==> config.mk <==
export PLATFORM = ihp-sg13g2
export DESIGN_NAME = load_store_unit
export DESIGN_NICKNAME = d
export VERILOG_FILES = /design/src/rtl/load_store_unit.sv
export SDC_FILE = /design/constraint.sdc
export NUM_CORES = 1
export LEC_CHECK = 0
export ABC_AREA = 1
export BUFFER_PORTS_ARGS = -buffer_cell sg13g2_buf_2
export CORE_UTILIZATION = 48
export CTS_CLUSTER_DIAMETER = 100
export CTS_CLUSTER_SIZE = 6
export DETAILED_ROUTE_END_ITERATION = 16
export GPL_TIMING_DRIVEN = 1
export HOLD_SLACK_MARGIN = 0.05
export MAX_ROUTING_LAYER = Metal4
export PLACE_DENSITY = 0.78
export SYNTH_ARGS = -nofsm -noshare
export SYNTH_HDL_FRONTEND = slang
export SYNTH_SLANG_ARGS = --single-unit
==> constraint.sdc <==
create_clock -name clk -period 1 [get_ports clk]
set_input_delay 0.1 -clock clk [delete_from_list [all_inputs] [get_ports clk]]
set_output_delay 0.1 -clock clk [all_outputs]
set_load 0.005 [all_outputs]
==> src/rtl/load_store_unit.sv <==
// Load/store unit: turns MEM-stage load/store requests into word-indexed
// data memory read/write strobes. Sub-word stores use read-modify-write.
//
// state  | meaning
// -------+-------------------------------------------------------------
// IDLE   | waiting for a request; req_ready high
// RD     | reading the addressed word (load, or first half of RMW store)
// WR     | writing the merged or full word
// RESP   | one-cycle completion pulse with rdata/err
module load_store_unit #(
  parameter int MEM_AW = 8
) (
  input  logic        clk,
  input  logic        rst_n,
  input  logic        req_valid,
  output logic        req_ready,
  input  logic        req_write,
  input  logic [1:0]  req_size,
  input  logic        req_signed,
  input  logic [31:0] req_addr,
  input  logic [31:0] req_wdata,
  output logic        resp_valid,
  output logic [31:0] resp_rdata,
  output logic        resp_err,
  output logic        mem_read,
  output logic        mem_write,
  output logic [31:0] mem_addr,
  output logic [31:0] mem_wdata,
  input  logic [31:0] mem_rdata
);

  localparam logic [1:0] S_IDLE = 2'd0;
  localparam logic [1:0] S_RD   = 2'd1;
  localparam logic [1:0] S_WR   = 2'd2;
  localparam logic [1:0] S_RESP = 2'd3;

  localparam logic [1:0] SZ_BYTE = 2'b00;
  localparam logic [1:0] SZ_HALF = 2'b01;
  localparam logic [1:0] SZ_WORD = 2'b10;

  logic [1:0]        state_q, state_d;
  logic              write_q, write_d;
  logic [1:0]        size_q, size_d;
  logic              signed_q, signed_d;
  logic [MEM_AW+1:0] addr_q, addr_d;
  logic [31:0]       wdata_q, wdata_d;
  logic [31:0]       word_q, word_d;
  logic              err_q, err_d;
  logic [31:0]       mem_addr_q, mem_addr_d;
  logic [31:0]       mem_wdata_q, mem_wdata_d;

  logic              req_err;
  logic [31:0]       req_index;
  logic [4:0]        lane_sh;
  logic [31:0]       lane_mask;
  logic [31:0]       merged;
  logic [31:0]       shifted;
  logic [31:0]       load_val;

  // Request legality and word index of the incoming address
  always_comb begin
    req_err = (req_size == 2'b11)
            | ((req_size == SZ_HALF) & req_addr[0])
            | ((req_size == SZ_WORD) & (req_addr[1:0] != 2'b00))
            | (req_addr[31:MEM_AW+2] != '0);
    req_index = {{(30-MEM_AW){1'b0}}, req_addr[MEM_AW+1:2]};
  end

  // Lane merge for sub-word stores and lane extraction for loads
  always_comb begin
    lane_sh   = {addr_q[1:0], 3'b000};
    lane_mask = (size_q == SZ_BYTE) ? (32'h0000_00FF << lane_sh)
                                    : (32'h0000_FFFF << lane_sh);
    merged    = (mem_rdata & ~lane_mask) | ((wdata_q << lane_sh) & lane_mask);
    shifted   = word_q >> lane_sh;
    case (size_q)
      SZ_BYTE: load_val = {{24{signed_q & shifted[7]}}, shifted[7:0]};
      SZ_HALF: load_val = {{16{signed_q & shifted[15]}}, shifted[15:0]};
      default: load_val = word_q;
    endcase
  end

  // Next-state and datapath register updates
  always_comb begin
    state_d     = state_q;
    write_d     = write_q;
    size_d      = size_q;
    signed_d    = signed_q;
    addr_d      = addr_q;
    wdata_d     = wdata_q;
    word_d      = word_q;
    err_d       = err_q;
    mem_addr_d  = mem_addr_q;
    mem_wdata_d = mem_wdata_q;
    case (state_q)
      S_IDLE: begin
        if (req_valid) begin
          write_d  = req_write;
          size_d   = req_size;
          signed_d = req_signed;
          addr_d   = req_addr[MEM_AW+1:0];
          wdata_d  = req_wdata;
          err_d    = req_err;
          if (req_err) begin
            state_d = S_RESP;
          end else if (req_write && (req_size == SZ_WORD)) begin
            state_d     = S_WR;
            mem_addr_d  = req_index;
            mem_wdata_d = req_wdata;
          end else begin
            state_d    = S_RD;
            mem_addr_d = req_index;
          end
        end
      end
      S_RD: begin
        word_d = mem_rdata;
        if (write_q) begin
          state_d     = S_WR;
          mem_wdata_d = merged;
        end else begin
          state_d = S_RESP;
        end
      end
      S_WR:    state_d = S_RESP;
      default: state_d = S_IDLE;
    endcase
  end

  // State and latched fields; async reset aborts any operation in flight
  always_ff @(posedge clk or negedge rst_n) begin
    if (!rst_n) begin
      state_q     <= S_IDLE;
      write_q     <= 1'b0;
      size_q      <= 2'b00;
      signed_q    <= 1'b0;
      addr_q      <= '0;
      wdata_q     <= '0;
      word_q      <= '0;
      err_q       <= 1'b0;
      mem_addr_q  <= '0;
      mem_wdata_q <= '0;
    end else begin
      state_q     <= state_d;
      write_q     <= write_d;
      size_q      <= size_d;
      signed_q    <= signed_d;
      addr_q      <= addr_d;
      wdata_q     <= wdata_d;
      word_q      <= word_d;
      err_q       <= err_d;
      mem_addr_q  <= mem_addr_d;
      mem_wdata_q <= mem_wdata_d;
    end
  end

  // Outputs decoded from state; strobes drop as soon as reset forces IDLE
  always_comb begin
    req_ready  = (state_q == S_IDLE) & rst_n;
    mem_read   = (state_q == S_RD);
    mem_write  = (state_q == S_WR);
    mem_addr   = mem_addr_q;
    mem_wdata  = mem_wdata_q;
    resp_valid = (state_q == S_RESP);
    resp_err   = (state_q == S_RESP) & err_q;
    resp_rdata = ((state_q == S_RESP) && !err_q && !write_q) ? load_val : 32'h0;
  end

endmodule

==> results of run 1 <==
-- routing by layer --
| layer | global-route usage | part of all wire | up-vias |
|---|---|---|---|
| Metal1 | - | - | 3621 |
| Metal2 | 0.3234 | 0.49 | 3769 |
| Metal3 | 0.1828 | 0.39 | 642 |
| Metal4 | 0.005133 | 0.11 | 0 |
| Metal5 | - | 0 | - |
-- area by class of cell --
class / instances / area (um^2)
Sequential cell: 105 / 5151
Inverter: 71 / 459.0
Tie cell: 24 / 174.2
Timing Repair Buffer: 446 / 5817
Clock inverter: 7 / 38.10
Clock buffer: 17 / 749.3
Multi-Input combinational cell: 594 / 5948
Fill cell: 820 / 5178
-- logic make-up (layout without fill, tap and decap cells) --
kind of cell,count (synthesis),after routing
AOI/OAI and AO/OA,166,166
other,1,24
DFF,105,105
and+or+nand+nor,403,403
muxes,25,25
buffers and inverters,149,541
-- placed cells by master (no fill, tap or decap), types with 2 or more instances in the layout --
cell type | synthesis | routed
buf_2 | 25 | 215
nand2_1 | 206 | 137
nand2_2 | 39 | 108
dfrbpq_1 | 105 | 101
buf_1 | 41 | 88
dlygate4sd3_1 | 0 | 73
o21ai_1 | 70 | 70
inv_1 | 66 | 69
nand3_1 | 52 | 52
a21oi_2 | 10 | 52
buf_8 | 8 | 42
nor2_1 | 54 | 40
buf_16 | 1 | 37
nor2_2 | 20 | 34
a21oi_1 | 70 | 28
mux2_1 | 25 | 25
tielo | 1 | 24
a22oi_1 | 16 | 16
nand2b_1 | 10 | 9
nor3_2 | 0 | 9
buf_4 | 3 | 8
nor2b_1 | 6 | 6
nor3_1 | 15 | 6
inv_2 | 3 | 4
dfrbpq_2 | 0 | 4
inv_4 | 1 | 2
inv_8 | 1 | 2
-- how the worst min path moves through the flow --
stage / from / endpoint / slack [ps] / cells after the start
finish: req_addr[1] / addr_q[1] / 70 / 4
global route: req_addr[1] / addr_q[1] / 50 / 4
CTS: rst_n / mem_wdata[14] / 60 / 1
detailed placement: mem_wdata[16] / mem_wdata[16] / 280 / 2
global placement: mem_wdata[7] / mem_wdata[7] / 280 / 2
floorplan: rst_n / addr_q[1] / 200 / 0
-- power groups by stage --
stage | registers, mW | clock network [mW] | logic [mW]
after floorplan | 8.94 | 0 | 4.76
after global placement | 9.26 | 0 | 7.28
after detailed placement | 9.30 | 0 | 7.49
after CTS | 9.29 | 3.69 | 8.78
after global routing | 9.54 | 3.88 | 12.1
final | 9.42 | 3.71 | 11.3
-- registers in the layout, summed over array words and instances, names as in the netlist --
name       flops
mem_wdata     32
word_q        32
wdata_q       24
mem_addr       8
addr_q         2
size_q         2
state_q        2
err_q          1
signed_q       1
write_q        1
-- timing repair --
| action | in CTS | in global routing |
|---|---|---|
| resized for setup | 130 | 161 |
| endpoints found under the setup margin | 115 | 113 |
| pin swaps | 75 | 44 |
| setup buffers | 43 | 23 |
| hold buffers | 70 | 3 |
| endpoints found under the hold margin | 71 | 4 |
-- metrics by stage --
step                      instance area [um^2]  total power, mW
after floorplan                          11870            13.71
after global placement                   14240            16.55
after detailed placement                 14240            16.79
after CTS                                17000            21.76
after global routing                     18340            25.51
final                                    18340            24.46
-- tightest hold or removal path, delay by kind of cell --
kind | cells | cell delay, ps
buffers and inverters | 2 | 140
AOI/OAI and AO/OA | 1 | 30
and+or+nand+nor | 1 | 60
==> results.rst, run 1 <==
.. list-table::
   :header-rows: 1

   * - Metric
     - Value
   * - Endpoint kind of the worst setup timing path
     - output pin
   * - Via count
     - 8032
   * - Combined global-route utilization of all metal layers
     - 0.1715
   * - Die footprint
     - 36530 um^2
   * - Share of final-layout standard cells stronger than drive strength 1
     - 0.4114
   * - Clock tree from TritonCTS
     - done
   * - Detailed placement HPWL
     - 25620 um
   * - X dimension of the die
     - 191.1 um
   * - Largest area contributor in the synthesized netlist
     - dfrbpq_1
   * - Start of the worst register-to-register path
     - addr_q[0]
   * - Area inside the core boundary
     - 23510 um^2
   * - CP Depth
     - 10
   * - Clock Pin Slew Worst Setup and Hold Paths
     - 30 ps
   * - Pre-antenna DRT Iters
     - 5
   * - Critical Path AT
     - 1400 ps
   * - Worst setup path startpoint
     - addr_q[0]
   * - Share of cell area taken by muxes after synthesis
     - 0.03877
   * - Clk Tree Root Cell
     - buf_8
   * - Antenna violations before repair
     - 0
   * - Family with the most delay on the worst path
     - simple AND/OR/NAND/NOR gates
   * - # Taps
     - 0
   * - Total number of yosys warnings
     - 1
   * - Cells after DPL
     - 1130
   * - Core utilization of the finished layout
     - 0.7798
   * - Final Critical Period
     - 1495 ps
   * - Leakage power figure
     - 540.1 nW
   * - Wire length after detailed routing
     - 40510 um
   * - Total clock sinks
     - 105
   * - Crit path setup slack, layout
     - -495.3 ps
   * - Setup crit end
     - resp_rdata[23]
   * - Cells along the critical path
     - inv_8 > nor2_2 > nand2_2 > nand3_1 > nand3_1 > nand2_2 > buf_8 > a21oi_2 > nor2_2 > buf_2
   * - Number of non-filler instances in the completed layout
     - 1264
   * - Capture point of the worst reg-to-reg path
     - mem_wdata[21]
   * - Input/output buffers
     - 179
   * - Violations in the final reports
     - fanout limit, setup timing
   * - Crit path required time
     - 900 ps
   * - Skew-Pair Late Insertion Delay
     - 300 ps
   * - CP Launch Type
     - register
   * - WL Metal4
     - 4526 um
   * - Total congestion overflow after global routing
     - 0
   * - Biggest area contributors in the synthesized netlist
     - dfrbpq_1 (44%), nand2_1 (13%), a21oi_1 (5.4%)
   * - Cell with the most instances after synthesis
     - nand2_1
   * - Maximum clock frequency
     - 668.8 MHz
   * - Internal power summed over all cells
     - 16.17 mW
   * - Area share of xor/xnor cells in the synthesized design
     - 0
   * - Length of routed wiring on Metal2
     - 20030 um
   * - 1st-iter DRT viols
     - 851
   * - Fraction of the mapped netlist area in compound gates
     - 0.1358
   * - Largest net degree at the start of global routing
     - 17
   * - Most numerous cell types in the synthesized netlist
     - nand2_1 (206), dfrbpq_1 (105), a21oi_1 (70), o21ai_1 (70), inv_1 (66)
   * - Global-route wire length before repair
     - 51640 um
   * - Switching Power
     - 8.293 mW
   * - Total number of H-tree levels
     - 4
   * - Metal3 wire length
     - 15950 um
   * - Critical path buffer and inverter count
     - 3
   * - Register-to-register path setup slack
     - -280 ps
   * - Cell count after synthesis
     - 849
   * - Post-synth design cell area
     - 11700 um^2
   * - Cell count of the worst reg-to-reg path
     - 11
   * - Flip-flop and latch count after synthesis
     - 105
   * - Critical path fanouts, max
     - 8
   * - Standard-cell rows
     - 40
   * - Area growth, synth to finish
     - 56.73%
   * - Gate power share
     - 0.463
   * - Max-slew headroom at the worst pin
     - 0.9022
   * - Worst setup slack before clock tree synthesis
     - -170.4 ps
   * - Seq pwr share
     - 0.385
   * - Number of buffers inserted during clock tree synthesis
     - 17
   * - Antenna violation net count after detailed routing
     - 0
   * - Max-capacitance violation count
     - 0
   * - Period utilization
     - 1.495
   * - Number of design rule violations left after detail routing
     - 0
   * - Clock tree buffer depth
     - 2
   * - Critical path start-end classification
     - reg -> out
   * - Number of primary I/O pins
     - 204
   * - Final setup violation count
     - 127
   * - Layout Skew
     - 5.102 ps
   * - Combinational family with the most area after synthesis
     - simple AND/OR/NAND/NOR gates
   * - Pwr Density
     - 1334 nW/um^2
   * - Actual transition at the worst max-transition pin
     - 245.2 ps
   * - Main synth FF type
     - dfrbpq_1
   * - Final number of max-transition violations
     - 0
   * - Die span in y
     - 191.1 um
   * - Sequential share of the synthesized area
     - 0.4397
   * - Area share of the largest cell type after synthesis
     - 0.4397
   * - Kind of path behind the tightest hold check
     - in -> reg
   * - Average cell area after synthesis
     - 13.78 um^2
   * - Number of hold violations in the final report
     - 0
   * - Count of inserted antenna diode cells
     - 0
   * - Switching power as a share of total power
     - 0.3390
   * - Drt wl/cell
     - 32.05 um
   * - Share of synthesized cell area in and, or, nand and nor gates
     - 0.2815
   * - Total negative slack
     - -25470 ps
   * - RSZ-0062 raised after global routing
     - yes
   * - Vias/cell
     - 6.354
   * - Result of the run
     - finished, violations left
   * - Clock Power Share
     - 0.152
   * - Initial cell density of the core
     - 0.4975
   * - Number of nets in the final layout
     - 1362
   * - Final Wtd Congestion
     - 0.7282
   * - Maximum ir drop on the vdd rail
     - 19.84 mV
   * - Via count of the first global-routing pass
     - 7310
   * - Unique cell type count in the Yosys netlist
     - 25
   * - Post-Route Hold Slack
     - 70.77 ps
   * - Slowest stage cell, crit path
     - dfrbpq_2
   * - Biggest cell delay along the critical path
     - 250 ps
   * - Max-fanout violation count
     - 1
(Power assumes the default switching activity.)
==> run 2, diff against run 1 <==
MAX_ROUTING_LAYER = default   (was Metal4)
==> results.rst, run 2 (synthesized netlist as in run 1, its figures left out) <==
.. list-table::
   :header-rows: 1

   * - Metric
     - Value
   * - Vias/cell
     - 6.397
   * - Number of hold violations in the final report
     - 0
   * - Busiest metal layer after global routing
     - Metal2
   * - Period utilization
     - 1.500
   * - Crit path required time
     - 900 ps
   * - Wire length after detailed routing
     - 41520 um
   * - Endpoint kind of the worst setup timing path
     - output pin
   * - Max-fanout violation count
     - 1
   * - Most common library cell in the layout ignoring fill and taps
     - buf_2
   * - CP Launch Type
     - register
   * - Number of nets in the final layout
     - 1367
   * - Final Critical Period
     - 1500 ps
   * - Area growth, synth to finish
     - 57.83%
   * - Metal2 track demand over resource
     - 0.3254
   * - Initial cell density of the core
     - 0.4975
   * - Via count
     - 8118
   * - Clock tree from TritonCTS
     - done
   * - Metal4 Resource Use GR
     - 0.005866
   * - Biggest cell delay along the critical path
     - 240 ps
   * - 1st-iter DRT viols
     - 849
   * - Start of the worst register-to-register path
     - addr_q[0]
   * - Number of buffers inserted during clock tree synthesis
     - 17
   * - Antenna violations before repair
     - 0
   * - Result of the run
     - finished, violations left
   * - Pre-antenna DRT Iters
     - 5
   * - Via count of the first global-routing pass
     - 7224
   * - Antenna violation net count after detailed routing
     - 0
   * - Final number of max-transition violations
     - 0
   * - Final Wtd Congestion
     - 0.5815
   * - X dimension of the die
     - 191.1 um
   * - Crit path setup slack, layout
     - -500.0 ps
   * - Max-capacitance violation count
     - 0
   * - Cell count of the worst reg-to-reg path
     - 10
   * - Global-route wire length before repair
     - 51570 um
   * - Share of final-layout standard cells stronger than drive strength 1
     - 0.4153
   * - Metal3 capacity usage during global routing
     - 0.1809
   * - Largest net degree at the start of global routing
     - 17
   * - Maximum ir drop on the vdd rail
     - 21.50 mV
   * - Critical Path AT
     - 1400 ps
   * - Kind of path behind the tightest hold check
     - in -> async
   * - Pwr Density
     - 1338 nW/um^2
   * - Layout Skew
     - 9.376 ps
   * - Total number of H-tree levels
     - 4
   * - RSZ-0062 raised after global routing
     - yes
   * - Cells along the critical path
     - inv_8 > nor2_2 > nand2_1 > nand3_1 > nand3_1 > nand2_2 > buf_8 > a21oi_2 > nor2_2 > buf_2
   * - Number of non-filler instances in the completed layout
     - 1269
   * - Capture point of the worst reg-to-reg path
     - mem_wdata[24]
   * - Die footprint
     - 36530 um^2
   * - Slowest stage cell, crit path
     - dfrbpq_2
   * - Input/output buffers
     - 179
   * - Clock Pin Slew Worst Setup and Hold Paths
     - 30 ps
   * - Total congestion overflow after global routing
     - 0
   * - Clock tree buffer depth
     - 2
   * - Detailed placement HPWL
     - 25620 um
   * - Die span in y
     - 191.1 um
   * - Count of inserted antenna diode cells
     - 0
   * - Clk Tree Root Cell
     - buf_8
   * - Critical path start-end classification
     - reg -> out
   * - Final setup violation count
     - 127
   * - Maximum clock frequency
     - 666.7 MHz
   * - # Taps
     - 0
   * - Critical path fanouts, max
     - 8
   * - Leading cell types in the layout, fill and taps excluded
     - buf_2 (214), nand2_1 (133), nand2_2 (112)
   * - Drt wl/cell
     - 32.71 um
   * - Number of design rule violations left after detail routing
     - 0
   * - Leakage power figure
     - 537.4 nW
   * - Violations in the final reports
     - fanout limit, setup timing
   * - Total clock sinks
     - 105
   * - Total negative slack
     - -26350 ps
   * - Standard-cell rows
     - 40
   * - Number of primary I/O pins
     - 204
   * - Skew-Pair Late Insertion Delay
     - 300 ps
   * - Combined global-route utilization of all metal layers
     - 0.1240
   * - Register-to-register path setup slack
     - -260 ps
   * - Cells after DPL
     - 1130
   * - Worst setup path startpoint
     - addr_q[0]
   * - Area inside the core boundary
     - 23510 um^2
   * - Actual transition at the worst max-transition pin
     - 264.3 ps
   * - Max-slew headroom at the worst pin
     - 0.8946
## run 2: final cells by class
type	count	area, um^2
Clock inverter	7	38.10
Fill cell	803	5049
Inverter	71	442.7
Tie cell	24	174.2
Multi-Input combinational cell	594	5969
Clock buffer	17	749.3
Timing Repair Buffer	451	5940
Sequential cell	105	5151
## run 2: power breakdown
part / total (mW) / internal (mW) / switching [mW]
logic: 11.6 / 5.63 / 5.94
registers: 9.42 / 8.26 / 1.16
clock network: 3.72 / 2.42 / 1.30
total: 24.7 / 16.3 / 8.40
## run 2: worst max path at each step
stage / to / slack (ps) / cells past startpoint
finish: resp_rdata[19] / -500 / 10
global route: resp_rdata[19] / -600 / 10
CTS: resp_rdata[19] / -380 / 10
detailed placement: resp_rdata[3] / -170 / 7
global placement: resp_rdata[0] / -140 / 7
floorplan: resp_rdata[22] / -70 / 12
## run 2: per-layer routing
| layer | wire length, um | up-vias | part of all wire |
|---|---|---|---|
| Metal5 | 51 | - | 0.0012 |
| Metal3 | 16080 | 679 | 0.39 |
| Metal4 | 5299 | 12 | 0.13 |
| Metal2 | 20090 | 3802 | 0.48 |
| Metal1 | - | 3625 | - |
## run 2: critical path, delay by kind of cell, from the launching register on
kind	cells	cell delay (ps)
AND/OR/NAND/NOR	6	600
AO/OA/AOI/OAI	1	40
buffers and inverters	3	230
flip-flops	1	240
## run 2: repair_timing
| item | CTS | global route |
|---|---|---|
| endpoints found under the hold margin | 71 | 2 |
| setup buffers | 43 | 29 |
| hold buffers | 70 | 2 |
| gates resized for setup | 130 | 171 |
| endpoints found under the setup margin | 115 | 125 |
| pin swaps | 75 | 44 |
## run 2: stage by stage
stage	cell area [um^2]	hold WS (ps)	util	worst slack (ps)	power, mW
4_1_cts	17000	56.08	0.7228	-376.9	21.76
2_1_floorplan	11870	197.0	-	-70.06	13.71
3_3_place_gp	14240	277.1	0.6056	-139.3	16.55
3_5_place_dp	14240	281.0	0.6056	-170.4	16.79
5_1_grt	18470	60.63	0.7853	-599.5	25.73
6_report	18470	70.69	0.7853	-500.0	24.71
==> run 3, diff against run 2 <==
ABC_AREA = default   (was 1)
CORE_UTILIZATION = 47   (was 48)
PLACE_DENSITY = 0.79   (was 0.78)
==> results.rst, run 3 <==
.. list-table::
   :header-rows: 1

   * - Metric
     - Value
   * - Number of nets in the final layout
     - 1056
   * - Total clock sinks
     - 97
   * - Number of buffers inserted during clock tree synthesis
     - 17
   * - Number of hold violations in the final report
     - 0
   * - Metal2 track demand over resource
     - 0.3286
   * - Final number of max-transition violations
     - 0
   * - Via count of the first global-routing pass
     - 5980
   * - Standard-cell rows
     - 38
   * - Violations in the final reports
     - fanout limit, setup timing
   * - Clock tree from TritonCTS
     - done
   * - Max-slew headroom at the worst pin
     - 0.8995
   * - Clock tree buffer depth
     - 2
   * - Max-fanout violation count
     - 1
   * - Largest area contributor in the synthesized netlist
     - dfrbpq_1
   * - Biggest cell delay along the critical path
     - 240 ps
   * - Wire length after detailed routing
     - 36980 um
   * - Area inside the core boundary
     - 20890 um^2
   * - Final Critical Period
     - 1494 ps
   * - Pwr Density
     - 1471 nW/um^2
   * - Power consumption
     - 22.92 mW
   * - Busiest metal layer after global routing
     - Metal2
   * - Share of final-layout standard cells stronger than drive strength 1
     - 0.3602
   * - Cell count after synthesis
     - 570
   * - Global-route wire length before repair
     - 44880 um
   * - Leading cell types in the layout, fill and taps excluded
     - buf_2 (211), buf_1 (95), mux2_1 (92), dfrbpq_1 (92), nand2_1 (45)
   * - Maximum clock frequency
     - 669.3 MHz
   * - Skew-Pair Late Insertion Delay
     - 310 ps
   * - Endpoint kind of the worst setup timing path
     - output pin
   * - Leakage power figure
     - 517.7 nW
   * - Capture point of the worst reg-to-reg path
     - mem_wdata[14]
   * - Unique cell type count in the Yosys netlist
     - 29
   * - Gate power share
     - 0.449
   * - Initial cell density of the core
     - 0.4779
   * - Area growth, synth to finish
     - 56.16%
   * - 1st-iter DRT viols
     - 625
   * - Drt wl/cell
     - 38.28 um
   * - Register-to-register path setup slack
     - -400 ps
   * - Antenna violations before repair
     - 0
   * - # Taps
     - 0
   * - Start of the worst register-to-register path
     - state_q[1]
   * - Cell with the most instances after synthesis
     - dfrbpq_1
   * - Biggest area contributors in the synthesized netlist
     - dfrbpq_1 (48%), mux2_1 (17%), a21oi_1 (4.1%)
   * - Clock Power Share
     - 0.165
   * - Crit path required time
     - 900 ps
   * - Post-synth design cell area
     - 9983 um^2
   * - Actual transition at the worst max-transition pin
     - 252.1 ps
   * - Max-capacitance violation count
     - 0
   * - Critical path start-end classification
     - reg -> out
   * - CP Launch Type
     - register
   * - Metal3 capacity usage during global routing
     - 0.1703
   * - Period utilization
     - 1.494
   * - Result of the run
     - finished, violations left
   * - Count of inserted antenna diode cells
     - 0
   * - Clk Tree Root Cell
     - buf_8
   * - Internal power summed over all cells
     - 15.86 mW
   * - Final Wtd Congestion
     - 0.5404
   * - Vias/cell
     - 6.798
   * - Combined global-route utilization of all metal layers
     - 0.1226
   * - Metal3 wire length
     - 13590 um
   * - Metal4 Resource Use GR
     - 0.01162
   * - Most frequent CP cell
     - mux2_1
   * - Worst Min Path Start
     - req_wdata[20]
   * - Via count
     - 6567
   * - Seq pwr share
     - 0.386
   * - RSZ-0062 raised after global routing
     - yes
   * - Largest net degree at the start of global routing
     - 17
   * - Slowest stage cell, crit path
     - dfrbpq_2
   * - Total number of yosys warnings
     - 1
   * - Total congestion overflow after global routing
     - 0
   * - Most numerous cell types in the synthesized netlist
     - dfrbpq_1 (97), mux2_1 (92), buf_1 (55)
   * - Antenna violation net count after detailed routing
     - 0
   * - Cell count of the worst reg-to-reg path
     - 12
   * - Crit path setup slack, layout
     - -494.1 ps
   * - Die footprint
     - 32670 um^2
   * - Number of design rule violations left after detail routing
     - 0
   * - Area share of the largest cell type after synthesis
     - 0.4761
   * - Clock Pin Slew Worst Setup and Hold Paths
     - 30 ps
   * - Maximum ir drop on the vdd rail
     - 22.87 mV
   * - Critical path fanouts, max
     - 6
   * - Cells along the critical path
     - mux2_1 > mux2_1 > and3_1 > buf_4 > a221oi_1 > a21oi_1 > buf_2
   * - Switching Power
     - 7.066 mW
   * - Cell depth of the worst min-delay path
     - 3
   * - X dimension of the die
     - 180.7 um
   * - Input/output buffers
     - 179
   * - Pre-antenna DRT Iters
     - 5
   * - Main synth FF type
     - dfrbpq_1
   * - Critical path buffer and inverter count
     - 2
   * - Total number of H-tree levels
     - 4
   * - Critical Path AT
     - 1390 ps
   * - Die span in y
     - 180.7 um
   * - Average cell area after synthesis
     - 17.51 um^2
   * - Sink of the worst hold path
     - mem_wdata[20]
   * - Final setup violation count
     - 128
   * - Total negative slack
     - -31560 ps
   * - Kind of path behind the tightest hold check
     - in -> reg
   * - Length of routed wiring on Metal2
     - 18100 um
   * - Flip-flop and latch count after synthesis
     - 97
   * - Post-Route Hold Slack
     - 79.80 ps
   * - WL Metal4
     - 5116 um
   * - Family with the most delay on the worst path
     - multiplexers
   * - Filler Cells Inserted
     - 761
   * - Number of primary I/O pins
     - 204
   * - Sequential share of the synthesized area
     - 0.4761
   * - Layout Skew
     - 13.37 ps
   * - Detailed placement HPWL
     - 23020 um
   * - Most common library cell in the layout ignoring fill and taps
     - buf_2
   * - Switching power as a share of total power
     - 0.3082
-- run 3: changes by cell type in the layout (fill, tap and decap cells not counted), sizes merged, moves of 10 or more --
cell / change
o21ai: -32
and2: +23
a21oi: -35
nand3: -47
buf: -10
a21o: +20
nor2: -56
inv: -43
mux2: +67
nand2: -195
dlygate4sd3: -31
a221oi: +14
-- run 3: how the worst max path moves through the flow --
| stage | to | start | cells after the start |
|---|---|---|---|
| after floorplan | mem_wdata[17] | req_addr[12] | 7 |
| after global placement | mem_wdata[24] | req_addr[12] | 8 |
| after detailed placement | mem_wdata[12] | req_addr[12] | 8 |
| after CTS | resp_rdata[30] | addr_q[1] | 7 |
| after global routing | resp_rdata[11] | addr_q[1] | 7 |
| final | resp_rdata[11] | addr_q[1] | 7 |
-- run 3: cell families after synthesis --
kind of cell           share of synthesized area
DFF                                       0.4761
AOI/OAI and AO/OA                         0.1473
buffers and inverters                    0.07598
and+or+nand+nor                           0.1327
other                                  0.0007271
muxes                                     0.1672
-- run 3: final cells by class --
class / count / area (um^2) / share of cell area
Multi-Input combinational cell: 383 / 4650 / 0.2983
Timing Repair Buffer: 410 / 5057 / 0.3244
Inverter: 20 / 116.1 / 0.007449
Clock inverter: 15 / 81.65 / 0.005237
Tie cell: 24 / 174.2 / 0.01117
Sequential cell: 97 / 4761 / 0.3054
Clock buffer: 17 / 749.3 / 0.04807
-- run 3: metrics by stage --
step | area [um^2] | std cells | setup slack, ps | utilization
after floorplan | 10290 | 593 | -251.6 | -
after global placement | 12580 | 860 | -439.2 | 0.6021
after detailed placement | 12580 | 861 | -524.0 | 0.6024
after CTS | 14800 | 948 | -479.0 | 0.7085
after global routing | 15590 | 966 | -573.9 | 0.7462
final | 15590 | 966 | -494.1 | 0.7462
-- run 3: worst reg2reg max path, delay by kind of cell, from the launching register on --
kind / cells / stage delay, ps
AO/OA/AOI/OAI: 2 / 220
buffers and inverters: 7 / 520
flip-flops: 1 / 210
multiplexers: 1 / 150
AND/OR/NAND/NOR: 2 / 190
-- run 3: routing by layer --
layer	share of wire	vias to the layer above
Metal1	-	2813
Metal3	0.37	619
Metal2	0.49	3106
Metal5	0.0048	-
Metal4	0.14	29
-- run 3: repair_timing --
item | 4_1_cts | 5_1_grt
setup endpoints to repair | 122 | 110
setup buffers | 16 | 30
hold buffers | 41 | 0
pin swaps | 19 | 28
hold endpoints to repair | 41 | 0
resized for setup | 84 | 88
-- run 3: power by group through the flow --
stage	Clock [mW]	Combinational [mW]	Sequential, mW
final	3.78	10.3	8.86
after global routing	3.92	10.8	8.96
after floorplan	0	4.64	8.30
after detailed placement	0	6.99	8.69
after CTS	3.68	8.34	8.69
after global placement	0	6.73	8.67
